==> config.mk <==
export PLATFORM = ihp-sg13g2
export DESIGN_NAME = clkdiv_sched
export DESIGN_NICKNAME = d
export VERILOG_FILES = /design/src/rtl/clkdiv_sched.sv
export SDC_FILE = /design/constraint.sdc
export NUM_CORES = 1
export LEC_CHECK = 0
export CAP_MARGIN = 0
export CORE_MARGIN = 20
export CORE_UTILIZATION = 30
export CTS_CLUSTER_SIZE = 6
export DETAILED_ROUTE_END_ITERATION = 16
export DONT_BUFFER_PORTS = 1
export REMOVE_ABC_BUFFERS = 1
export SLEW_MARGIN = 20
export SYNTH_ARGS = -nofsm -noshare
export SYNTH_HDL_FRONTEND = slang
export SYNTH_SLANG_ARGS = --single-unit
==> constraint.sdc <==
create_clock -name sysclk -period 5.55 [get_ports sysclk]
set_input_delay 1.11 -clock sysclk [delete_from_list [all_inputs] [get_ports sysclk]]
set_output_delay 1.11 -clock sysclk [all_outputs]
set_load 0.02 [all_outputs]
==> src/rtl/clkdiv_sched.sv <==
// -----------------------------------------------------------------------------
// clkdiv_sched
//
// Runtime-reconfigurable clock divider. NREQ requesters share the divide
// limit. Each asks for a new limit over a level req / pulsed ack handshake.
// A small scheduler picks one request at a time and checks it. A request
// below 2 is rejected (ack + nack). A valid limit is applied only at the end
// of the current divider period, so clk_div never shows a runt pulse.
//
// Configuration macro:
//   CLKDIV_SCHED_RR_EN  defined   : round-robin arbitration starting at rr_ptr
//                       undefined : fixed priority, lowest index wins
//
// Ports:
//   sysclk     in   1           system clock, all logic on rising edge
//   reset      in   1           asynchronous active-high reset
//   req        in   NREQ        per-requester level request
//   limit_in   in   NREQ*WIDTH  requested limits, requester i at [i*WIDTH +: WIDTH]
//   ack        out  NREQ        one-cycle registered completion pulse
//   nack       out  1           registered, high with ack on a rejected request
//   clk_div    out  1           registered divided clock
//   tick       out  1           high in the last cycle of each period
//   cur_limit  out  WIDTH       limit currently in force
//   busy       out  1           scheduler is handling a request
// -----------------------------------------------------------------------------
module clkdiv_sched #(
    parameter int CLOCK_FREQ = 20_000_000,
    parameter int F_OUT      = 17,
    parameter int NREQ       = 2,
    parameter int WIDTH      = 32
) (
    input  logic                    sysclk,
    input  logic                    reset,
    input  logic [NREQ-1:0]         req,
    input  logic [NREQ*WIDTH-1:0]   limit_in,
    output logic [NREQ-1:0]         ack,
    output logic                    nack,
    output logic                    clk_div,
    output logic                    tick,
    output logic [WIDTH-1:0]        cur_limit,
    output logic                    busy
);

    localparam int IDXW = (NREQ > 1) ? $clog2(NREQ) : 1;
    localparam logic [WIDTH-1:0] DEFAULT_LIMIT = WIDTH'(CLOCK_FREQ / F_OUT);

    localparam logic [1:0] S_IDLE  = 2'd0;
    localparam logic [1:0] S_GRANT = 2'd1;
    localparam logic [1:0] S_PEND  = 2'd2;
    localparam logic [1:0] S_ACK   = 2'd3;

    logic [1:0]        state_q, state_d;
    logic [WIDTH-1:0]  counter_q, counter_d;
    logic              clk_div_q, clk_div_d;
    logic [WIDTH-1:0]  cur_limit_q, cur_limit_d;
    logic [WIDTH-1:0]  pend_limit_q, pend_limit_d;
    logic [IDXW-1:0]   grant_q, grant_d;
    logic [NREQ-1:0]   ack_q, ack_d;
    logic              nack_q, nack_d;

    logic              tick_s;
    logic [IDXW-1:0]   rr_ptr_s;
    logic [IDXW-1:0]   cand_s;
    logic [IDXW-1:0]   win_idx_s;
    logic              win_found_s;

    // Last cycle of the period; cur_limit is always >= 2 so the subtraction never wraps.
    assign tick_s = (counter_q == (cur_limit_q - WIDTH'(1)));

`ifdef CLKDIV_SCHED_RR_EN
    logic [IDXW-1:0] rr_ptr_q, rr_ptr_d;

    // Round-robin pointer moves past the requester just served.
    always_comb begin
        if (state_q == S_ACK) begin
            rr_ptr_d = IDXW'((int'(grant_q) + 1) % NREQ);
        end else begin
            rr_ptr_d = rr_ptr_q;
        end
    end

    // Round-robin pointer register.
    always_ff @(posedge sysclk or posedge reset) begin
        if (reset) begin
            rr_ptr_q <= '0;
        end else begin
            rr_ptr_q <= rr_ptr_d;
        end
    end

    assign rr_ptr_s = rr_ptr_q;
`else
    // Fixed priority: search always starts at requester 0.
    assign rr_ptr_s = '0;
`endif

    // Arbiter: first set req bit scanning upward from rr_ptr, wrapping around.
    always_comb begin
        win_found_s = 1'b0;
        win_idx_s   = '0;
        cand_s      = '0;
        for (int k = 0; k < NREQ; k++) begin
            cand_s = IDXW'((int'(rr_ptr_s) + k) % NREQ);
            if (!win_found_s && req[cand_s]) begin
                win_found_s = 1'b1;
                win_idx_s   = cand_s;
            end else begin
                win_found_s = win_found_s;
            end
        end
    end

    // Scheduler FSM and divider next-state.
    always_comb begin
        state_d      = state_q;
        pend_limit_d = pend_limit_q;
        grant_d      = grant_q;
        cur_limit_d  = cur_limit_q;
        ack_d        = '0;
        nack_d       = 1'b0;
        if (tick_s) begin
            counter_d = '0;
        end else begin
            counter_d = counter_q + WIDTH'(1);
        end

        case (state_q)
            S_IDLE: begin
                if (win_found_s) begin
                    grant_d      = win_idx_s;
                    pend_limit_d = limit_in[int'(win_idx_s)*WIDTH +: WIDTH];
                    state_d      = S_GRANT;
                end else begin
                    state_d = S_IDLE;
                end
            end
            S_GRANT: begin
                // A limit below 2 cannot form a period with both phases.
                if (pend_limit_q < WIDTH'(2)) begin
                    ack_d[grant_q] = 1'b1;
                    nack_d         = 1'b1;
                    state_d        = S_ACK;
                end else begin
                    state_d = S_PEND;
                end
            end
            S_PEND: begin
                // Swap limits only on the period boundary; equal limits are not short-cut.
                if (tick_s) begin
                    cur_limit_d    = pend_limit_q;
                    counter_d      = '0;
                    ack_d[grant_q] = 1'b1;
                    state_d        = S_ACK;
                end else begin
                    state_d = S_PEND;
                end
            end
            S_ACK: begin
                state_d = S_IDLE;
            end
            default: begin
                state_d = S_IDLE;
            end
        endcase

        // Low for floor(L/2) cycles, high for the remainder of the period.
        clk_div_d = (counter_d >= (cur_limit_d >> 1));
    end

    // State, divider and output registers.
    always_ff @(posedge sysclk or posedge reset) begin
        if (reset) begin
            state_q      <= S_IDLE;
            counter_q    <= '0;
            clk_div_q    <= 1'b0;
            cur_limit_q  <= DEFAULT_LIMIT;
            pend_limit_q <= '0;
            grant_q      <= '0;
            ack_q        <= '0;
            nack_q       <= 1'b0;
        end else begin
            state_q      <= state_d;
            counter_q    <= counter_d;
            clk_div_q    <= clk_div_d;
            cur_limit_q  <= cur_limit_d;
            pend_limit_q <= pend_limit_d;
            grant_q      <= grant_d;
            ack_q        <= ack_d;
            nack_q       <= nack_d;
        end
    end

    assign ack       = ack_q;
    assign nack      = nack_q;
    assign clk_div   = clk_div_q;
    assign tick      = tick_s;
    assign cur_limit = cur_limit_q;
    assign busy      = (state_q != S_IDLE);

endmodule

* Word-level counts from Yosys, hierarchy flattened
Cells that the tools add are included.
** Storage, ports and cells
- Flip-flop bits (word level) :: 103
- Output and inout port bits :: 38
** Cells by class
- Add/sub/neg operators :: 2
- Magnitude comparators :: 4
- Eq/ne operators :: 4
- Shift operators :: 1
- Multiplexer cells :: 19
- Reduce and logical (&&, ||, !) cells :: 7
** Operators with widths (count)
- $mux W32 :: 5
- $shiftx A64 B7 Y32 :: 1
- $add A32 B1 Y32 const B :: 1
- $eq A32 B32 Y1 :: 1
- $ge A32 B31 Y1 :: 1
- $lt A32 B2 Y1 const B :: 1
- $sub A32 B1 Y32 const B :: 1
- $mux W1 :: 9
- $pmux W2 S4 :: 1
- $eq A2 B2 Y1 const B :: 2
- $mux W2 :: 2
- $pmux W2 S2 :: 1
- $reduce_and A2 Y1 :: 2
- $eq A2 B1 Y1 const B :: 1
- $logic_and A1 B1 Y1 :: 2
- $logic_not A2 Y1 :: 1
- $lt A1 B2 Y1 const B :: 1
- $reduce_bool A2 Y1 :: 1
- $demux W1 S1 :: 1
- $ge A1 B1 Y1 const B :: 1
- $logic_not A1 Y1 :: 1

* Depth between registers and ports, before layout
Gate-level depths: netlist of run 1.
- Word-level depth :: 6
- Depth in mapped cells :: 20
- Mapped depth without buffers :: 14

* Worst setup path after synthesis of run 1
OpenSTA, ideal clock, no wires.
- Path kind :: register -> output
- Start :: reg cur_limit_q[1], in the netlist cur_limit[1]
- End :: out tick
- Arrival time :: 2.047 ns
- Required time :: 4.440 ns
- Slack :: 2.393 ns
- Cell stages (with the launch flop) :: 17
- Buffers on the path :: 8
- Cells stage by stage :: dfrbpq_1 -> buf_16 -> nand3b_1 -> buf_4 -> or4_1 -> buf_4 -> nor4_2 -> mux2_1 -> a22oi_1 -> and2_1 -> buf_1 -> nand3_1 -> buf_8 -> inv_16 -> buf_16 -> buf_8 -> buf_1
** Between the ends
- Word-level cells in the longest chain between the ends :: 2
** RTL lines
- from (decl) :: RTL line 55 : logic [WIDTH-1:0] cur_limit_q, cur_limit_d;
- from (signal assigned) :: RTL line 185 : cur_limit_q <= cur_limit_d;
- $sub A32 B1 Y32 :: RTL line 68 : assign tick_s = (counter_q == (cur_limit_q - WIDTH'(1)));
- $eq A32 B32 Y1 :: RTL line 68
- to (decl) :: RTL line 39 : output logic tick,
Every way passes these cells.

* Worst setup path after layout of run 1
- Start :: reg cur_limit_q[3], in the netlist cur_limit[3]
- End :: out tick
Same word-level chain as after synthesis.

==> out/metrics.cfg, run 1 <==
[die]
core_mm2=0.0429
pin_count=106
initial_core_util_pct=31.0
die_y_um=250
die_area_mm2=0.0627
fp.dieW_um=250
well_tap_count=0
num_rows=54

[sta]
period_share_pct=74.7
tightest_slew_ns=0.669
grt_setup_unrepaired=false
final_hold_viol_count=0
slew_violations=0
final-setup-viol-count=0
drv_fanout=1
max_slew_margin_pct=73.3
fin_crit_ns=4.15
setup-tns-final_ns=0
fin_skew_ns=0.0127
fmax_ghz=0.241

[layout]
fin_nets=988
final_common_cell=dfrbpq_1
drive_gt1_share_pct=3.34
final_area_mm2=0.0137
layout_common_cells=103 x dfrbpq_1, 85 x nand2_1, 83 x nor2_1
area_growth_pct=2.81
antennaDiodeCount=0

[critical_path]
start_kind=flip-flop
crit_fanout=8
required_ns=4.44
worstSetupPathType=flip-flop to output pin
cp_data_arrival_time_ns=3.04
r2r_slack_ns=1.71
cp-end-kind=output pin
r2r_start=cur_limit[3]
crit_start=cur_limit[3]

[route]
wl_metal2_um=15100
finalWirelength_um=30600
ant_nets=0
via_per_inst=6.85
wl_metal4_um=1210
drc=0
drt_iter0_drc=413
firstDrtPassIters=4
vias=6349
wl_per_cell_um=33.0
wl_metal3_um=14200

[placed_design]
gp_congestion=0.536
place_area_mm2=0.0129
io_buffers=0
hpwl_um=25200

[pwr]
power_density_mw_per_mm2=124
p_sw_mw=0.245
combPwrFrac_pct=1.8
p_seq_share_pct=58.9
vdd_ir_drop_max_v=0.00316
power.share.clock_pct=39.3
leakage_nw=1880
switching_share_pct=14.5
internal-power_mw=1.44

[job]
drv_cap=0

[outcome]
status=finished, violations left
violations=fanout limit

[logic_synthesis]
syn-cell-area_mm2=0.0133
yosysWarnings=1
syn_avg_cell_area_um2=14.5
synth-seq-cells=103
ys_seq_area_share_pct=38.0
ys_types=36
netlist_instances=917

[clock_network]
clk_path_buf_depth=2
ctsResizeCount=0
cts_setup_buffers=0
cts-htree-levels=4
clk_latency_ns=0.31
cts_buffers=17
numClockSinks=103
hold_buffers=0
clkTransAtPathRegs_ns=0.03
cts_tree=done
clock-root-buffer=buf_8

[hold_path]
hp-start=grant_q
hp-class=flip-flop to flip-flop

[global_routing]
grt_use_total_pct=6.45
grt_pass1_wl_um=45500
grt_max_degree=17
grt-ovfl-total=0
grt_pass1_vias=6312
grt_antenna_before_repair=0

-- sequential cells by signal, indices dropped and copies added (netlist names) --
signal,flops
ack,2
cur_limit,32
nack,1
counter_q,32
state_q,2
clk_div,1
grant_q,1
pend_limit_q,32
-- power by group through the flow --
stage / sequential [mW] / combinational (mW) / clock, mW
after floorplan: 1.01 / 0.0217 / 0
after global placement: 1.01 / 0.0298 / 0
after detailed placement: 1.01 / 0.0302 / 0
after CTS: 0.995 / 0.0303 / 0.675
after global routing: 0.995 / 0.0333 / 0.699
final: 0.996 / 0.0297 / 0.664
-- final timing paths --
path                       cells after the start       endpoint
setup / recovery                              10           tick
max in group asynchronous                      4  cur_limit[19]
hold / removal                                 1         ack[0]
setup reg to reg                              16        clk_div
min in group asynchronous                      1  cur_limit[31]
hold reg to reg                                1         ack[0]
-- per-stage QoR --
step / setup slack, ns / util [%] / instances / total power, mW / hold WS [ns]
floorplan: 2.01 / - / 829 / 1.03 / 0.243
global placement: 1.84 / 30.0 / 901 / 1.03 / 0.262
detailed placement: 1.75 / 30.0 / 901 / 1.04 / 0.264
CTS: 1.38 / 31.8 / 927 / 1.70 / 0.277
global route: 1.15 / 31.8 / 927 / 1.73 / 0.282
finish: 1.40 / 31.8 / 927 / 1.69 / 0.274
-- cell families (layout without fill, tap and decap cells) --
logic type | count (synthesis) | in the layout | share of synthesized area (%)
and+or+nand+nor | 387 | 387 | 26.2
buffers and inverters | 135 | 145 | 9.27
AOI/OAI and AO/OA | 183 | 183 | 13.3
muxes | 46 | 46 | 6.32
DFF | 103 | 103 | 38.0
xor gates and xnor gates | 63 | 63 | 6.88
-- Yosys cell counts --
cell type,count,share of area [%]
a21o_1,5,0.48
a21oi_1,73,5.0
a221oi_1,13,1.4
a22oi_1,12,0.98
and2_1,15,1.0
and3_1,10,0.96
and4_1,6,0.66
buf_1,58,3.2
buf_16,3,1.0
buf_2,12,0.82
buf_4,8,0.87
buf_8,7,1.2
dfrbpq_1,103,38
inv_1,46,1.9
inv_16,1,0.26
mux2_1,43,5.9
mux2_2,3,0.45
nand2_1,85,4.6
nand2_2,1,0.082
nand2b_1,22,1.5
nand3_1,25,1.7
nand3b_1,3,0.29
nand4_1,18,1.5
nor2_1,83,4.5
nor2_2,1,0.082
nor2b_1,42,2.9
nor3_1,32,2.2
nor4_1,14,1.1
nor4_2,7,1.1
o21ai_1,80,5.5
or2_1,11,0.75
or2_2,1,0.082
or3_1,6,0.57
or4_1,5,0.55
xnor2_1,36,3.9
xor2_1,27,2.9
-- worst max-delay path, cell delays in order (launching register included) --
cell	delay (ns)
dfrbpq_1	0.27
nand3b_1	0.32
or4_1	0.31
buf_1	0.17
nor4_2	0.22
mux2_1	0.15
a221oi_1	0.12
nor4_2	0.25
nand3_1	0.61
inv_16	0.08
buf_1	0.23
-- cell type report --
cell class	instances	area, um2
Clock inverter	9	49.0
Fill cell	2852	29200
Clock buffer	17	749
Multi-Input combinational cell	679	7010
Inverter	47	285
Timing Repair Buffer	72	523
Sequential cell	103	5050
-- routing by layer --
| metal | up-vias | global-route usage [%] | share of wire (%) |
|---|---|---|---|
| Metal4 | 9 | 0.300 | 4.0 |
| Metal2 | 2956 | 15.4 | 49 |
| Metal1 | 3203 | - | - |
| Metal5 | - | 0.0444 | 0.23 |
| Metal3 | 181 | 10.6 | 46 |
Power figures use the tool's default switching activity.
==> inputs of run 2 (changes only) <==
==> constraint.sdc (replaced) <==
create_clock -name sysclk -period 3.83 [get_ports sysclk]
set_input_delay 0.766 -clock sysclk [delete_from_list [all_inputs] [get_ports sysclk]]
set_output_delay 0.766 -clock sysclk [all_outputs]
set_load 0.02 [all_outputs]
==> run 2 against run 1 <==
Critical path depth increased by 4. Clock skew grew 0.0017 ns. Global-route usage barely moved. Combinational power increased by 44%. Clock power up 45%. Flip-flop and latch count did not move. The run still ends with fanout limit unresolved. Critical path type unchanged. Sequential share of layout area is 0.29 points lower. First-iteration DRC count fell by 2.2%. Non-clock buffer count is 14 higher. Design area rose by 0.80%.
==> out/metrics.cfg, run 2 (synthesized netlist as in run 1, its figures left out) <==
[route]
wl_per_cell_um=32.4
via_per_inst=6.82
ant_nets=0
finalWirelength_um=30400
vias=6418
drc=0
firstDrtPassIters=4
drt_iter0_drc=404

[sta]
final_hold_viol_count=0
drv_fanout=1
slew_violations=0
period_share_pct=94.1
final-setup-viol-count=0
setup-tns-final_ns=0
fmax_ghz=0.277
max_slew_margin_pct=81.8
setup_ws_ns=0.225
grt_setup_unrepaired=false
whs_ns=0.273
tightest_slew_ns=0.458
fin_skew_ns=0.0144
fin_crit_ns=3.60

[layout]
drive_gt1_share_pct=3.72
multi_input_area_mm2=0.00701
nFillCells=2850
area_growth_pct=3.63
layout_common_cells=103 x dfrbpq_1, 85 x nand2_1, 83 x nor2_1
antennaDiodeCount=0
final_common_cell=dfrbpq_1
fin_nets=1002
ff_latch_area_mm2=0.00505
final_area_mm2=0.0138

[die]
core_mm2=0.0429
die_area_mm2=0.0627
die_y_um=250
num_rows=54
pin_count=106
well_tap_count=0
initial_core_util_pct=31.0
fp.dieW_um=250

[job]
drv_cap=0

[clock_network]
numClockSinks=103
clk_latency_ns=0.31
cts_buffers=17
clk_path_buf_depth=2
cts_tree=done
cts-htree-levels=4
clock-root-buffer=buf_8
clkTransAtPathRegs_ns=0.03

[critical_path]
start_kind=flip-flop
required_ns=3.06
crit_fanout=8
worstSetupPathType=flip-flop to output pin
cp_data_arrival_time_ns=2.84
cp-end-kind=output pin
r2r_slack_ns=0.55

[placed_design]
io_buffers=0
gp_congestion=0.529
hpwl_um=24900
place_ws_ns=0.345
place_area_mm2=0.0129

[pwr]
vdd_ir_drop_max_v=0.00557
power_density_mw_per_mm2=178
leakage_nw=1880

[outcome]
status=finished, violations left
violations=fanout limit

[global_routing]
grt_pass1_vias=6515
grt-ovfl-total=0
grt_pass1_wl_um=45900
grt_max_degree=17
grt_use_total_pct=6.47
grt_antenna_before_repair=0

[hold_path]
hp-class=flip-flop to flip-flop

-- run 2: layout make-up --
class | instances | area share [%]
Sequential cell | 103 | 36.6
Inverter | 47 | 2.07
Multi-Input combinational cell | 679 | 50.9
Clock buffer | 17 | 5.44
Clock inverter | 9 | 0.356
Timing Repair Buffer | 86 | 4.58
-- run 2: path summary, 6_finish.rpt --
path,from,endpoint,cells past startpoint
worst max-delay path,cur_limit[3],tick,14
worst min-delay path,grant_q,ack[0],1
worst max register to register,cur_limit[3],clk_div,18
worst min register to register,grant_q,ack[0],1
max in group asynchronous,reset,counter_q[12],4
min in group asynchronous,reset,pend_limit_q[29],1
-- run 2: critical path, cell delays in order (launching register included) --
cell      delay (ns)
dfrbpq_1        0.27
nand3b_1        0.23
buf_1           0.13
nor4_2          0.15
buf_2           0.15
nand4_1         0.21
mux2_1          0.20
a221oi_1        0.10
nor4_2          0.28
nand3_1         0.13
buf_2           0.20
inv_16          0.04
buf_1           0.16
buf_1           0.14
buf_1           0.15
-- run 2: power by group --
part | switching, mW | internal, mW
sequential | 0 | 1.44
combinational | 0.0277 | 0.0149
clock | 0.325 | 0.633
total | 0.352 | 2.09
-- run 2: per-layer routing --
layer   vias up  track usage [%]  wire length [um]
Metal5        -                0                28
Metal4        5                0              1020
Metal3      174             10.8             14100
Metal1     3231                -                 -
Metal2     3008             15.6             15300
-- run 2: through the flow --
stage / power, mW / utilization [%] / std cells
after floorplan: 1.49 / - / 829
after global placement: 1.50 / 30.1 / 909
after detailed placement: 1.50 / 30.1 / 909
after CTS: 2.46 / 32.0 / 938
after global routing: 2.51 / 32.1 / 941
final: 2.45 / 32.1 / 941
-- run 2: timing repair --
item | CTS | global route
endpoints found under the setup margin | 1 | 1
hold endpoints to repair | 0 | 0
hold buffers | 0 | 0
pin swaps | 1 | 0
setup buffers | 3 | 3
gates resized for setup | 0 | 1
==> inputs of run 3 (changes only) <==
--- a/config.mk
+++ b/config.mk
@@ -6,11 +6,14 @@
 export NUM_CORES = 1
 export LEC_CHECK = 0
 export CAP_MARGIN = 0
+export CORE_ASPECT_RATIO = 0.7
 export CORE_MARGIN = 20
-export CORE_UTILIZATION = 30
+export CORE_UTILIZATION = 64
 export CTS_CLUSTER_SIZE = 6
 export DETAILED_ROUTE_END_ITERATION = 16
 export DONT_BUFFER_PORTS = 1
+export GPL_TIMING_DRIVEN = 0
+export PLACE_DENSITY = 0.82
 export REMOVE_ABC_BUFFERS = 1
 export SLEW_MARGIN = 20
 export SYNTH_ARGS = -nofsm -noshare
==> run 3 against run 2 <==
The run still ends with fanout limit unresolved. Critical path depth is 7 higher. Clock-buffer cell count stayed put. Cell count is 0.43% lower. Clock skew is 0.011 ns lower. First-iteration DRC count is 62% higher. Worst hold slack better by 0.0073 ns. Via count is 7.3% higher. Routed wire length is 2.4% higher. Non-clock buffer count is 4 lower. Sequential power hardly changed.
==> out/metrics.cfg, run 3 (synthesized netlist as in run 1, its figures left out) <==
[route]
drt_iter0_drc=653
firstDrtPassIters=5
vias=6889
wl_per_cell_um=33.3
drc=0
ant_nets=0
via_per_inst=7.35
finalWirelength_um=31200

[clock_network]
cts-htree-levels=4
clkTransAtPathRegs_ns=0.03
cts_tree=done
numClockSinks=103
clk_latency_ns=0.30
clk_path_buf_depth=2
clock-root-buffer=buf_8
cts_buffers=17

[die]
pin_count=106
num_rows=31
core_mm2=0.0201
die_y_um=161
fp.dieW_um=212
die_area_mm2=0.0341
initial_core_util_pct=66.0
well_tap_count=0

[critical_path]
r2r_slack_ns=0.13
r2r-end=clk_div
worstSetupPathType=flip-flop to flip-flop
slowest_delay_ns=0.28
crit_path_cell_trace=buf_2 -> nand3b_1 -> or4_1 -> buf_2 -> nor4_2 -> buf_2 -> mux2_1 -> a22oi_1 -> and2_1 -> nand3_1 -> buf_1 -> buf_4 -> inv_16 -> buf_2 -> buf_8 -> mux2_2 -> and3_1 -> nand4_1 -> a221oi_1 -> nand4_1 -> a221oi_1
critPathBufInv=8
reg2reg_depth=21
crit_slowest_cell=or4_1
start_kind=flip-flop
cp_common_cell=buf_2
cp-end-kind=flip-flop
required_ns=3.96
critical-path-top-delay-family=simple AND/OR/NAND/NOR gates
worst-path-stages=21
r2r_start=cur_limit[2]
crit_fanout=8
cp_data_arrival_time_ns=3.83

[pwr]
p_total_mw=2.45
power_density_mw_per_mm2=178
vdd_ir_drop_max_v=0.00441
leakage_nw=479

[layout]
utilization_pct=68.5
antennaDiodeCount=0
layout_common_cells=103 x dfrbpq_1, 85 x nand2_1, 83 x nor2_1
finalNonFillerCells=937
final_common_cell=dfrbpq_1
ff_latch_area_mm2=0.00505
nFillCells=957
area_growth_pct=3.75
fin_nets=998
drive_gt1_share_pct=4.59
multi_input_area_mm2=0.00703

[placed_design]
hpwl_um=24500
gp_congestion=0.566
io_buffers=0
dp_cells=902

[sta]
slew_violations=0
final-setup-viol-count=0
max_slew_margin_pct=82.8
fmax_ghz=0.270
fin_skew_ns=0.00324
period_share_pct=96.7
final_hold_viol_count=0
drv_fanout=1
fin_crit_ns=3.70
tightest_slew_ns=0.431

[global_routing]
grt_use_total_pct=12.1
grt_pass1_wl_um=47000
grt_antenna_before_repair=0
grt_pass1_vias=6508
grt-ovfl-total=0
grt_max_degree=17

[hold_path]
hold_path_end=ack[0]
hp-class=flip-flop to flip-flop
hp-start=grant_q
hold_path_depth=1

[outcome]
status=finished, violations left
violations=fanout limit

[job]
drv_cap=0

run 3: changes by cell type in the layout (fill, tap and decap cells not counted), sizes merged:
cell,delta
buf,-4
run 3: final cells by class:
class	instances	area share [%]
flip-flops and latches	103	36.6
repair buffers	82	4.59
clock buffers	17	5.43
multi-input cells	679	51.0
inverters	47	2.07
clock inverters	9	0.355
run 3: worst max path at each step:
stage                      start       to  slack (ns)
CTS                 cur_limit[2]  clk_div       0.008
finish              cur_limit[2]  clk_div        0.13
global placement    cur_limit[3]  clk_div       -0.85
global route        cur_limit[2]  clk_div       -0.03
floorplan           cur_limit[3]  clk_div        0.39
detailed placement  cur_limit[2]  clk_div       -0.44
run 3: worst reg2reg max path, stage delays in order (launching register included):
cell,delay [ns]
dfrbpq_1,0.20
buf_2,0.14
nand3b_1,0.17
or4_1,0.28
buf_2,0.16
nor4_2,0.24
buf_2,0.14
mux2_1,0.16
a22oi_1,0.10
and2_1,0.18
nand3_1,0.11
buf_1,0.16
buf_4,0.17
inv_16,0.04
buf_2,0.12
buf_8,0.12
mux2_2,0.13
and3_1,0.11
nand4_1,0.18
a221oi_1,0.19
nand4_1,0.19
a221oi_1,0.23
run 3: layer usage:
metal   share of wire [%]  track usage, %  vias to the layer above  routed length [um]
Metal1                  -               -                     3218                   -
Metal2                 45            28.2                     3164               14000
Metal3                 46            20.1                      470               14200
Metal4                7.7           0.509                       37                2400
Metal5                1.6           0.265                        -                 502
run 3: metrics by stage:
step	hold WS (ns)	TNS [ns]	instance area [um2]	setup slack [ns]
2_1_floorplan	0.243	0	12300	0.393
3_3_place_gp	0.253	-1.59	12300	-0.848
3_5_place_dp	0.273	-0.435	12900	-0.435
4_1_cts	0.281	0	13700	0.00795
5_1_grt	0.298	-0.0332	13800	-0.0332
6_report	0.281	0	13800	0.128
run 3: repair_timing:
| item | 4_1_cts | 5_1_grt |
|---|---|---|
| gates cloned | 0 | 0 |
| hold buffers | 0 | 0 |
| setup buffers | 2 | 7 |
| gates resized for setup | 3 | 10 |
| pin swaps | 5 | 6 |
| setup endpoints to repair | 2 | 2 |
run 3: report_power, final:
| part | internal [mW] | total (mW) | switching (mW) |
|---|---|---|---|
| logic | 0.0154 | 0.0456 | 0.0301 |
| clock network | 0.633 | 0.963 | 0.330 |
| registers | 1.44 | 1.44 | 0 |
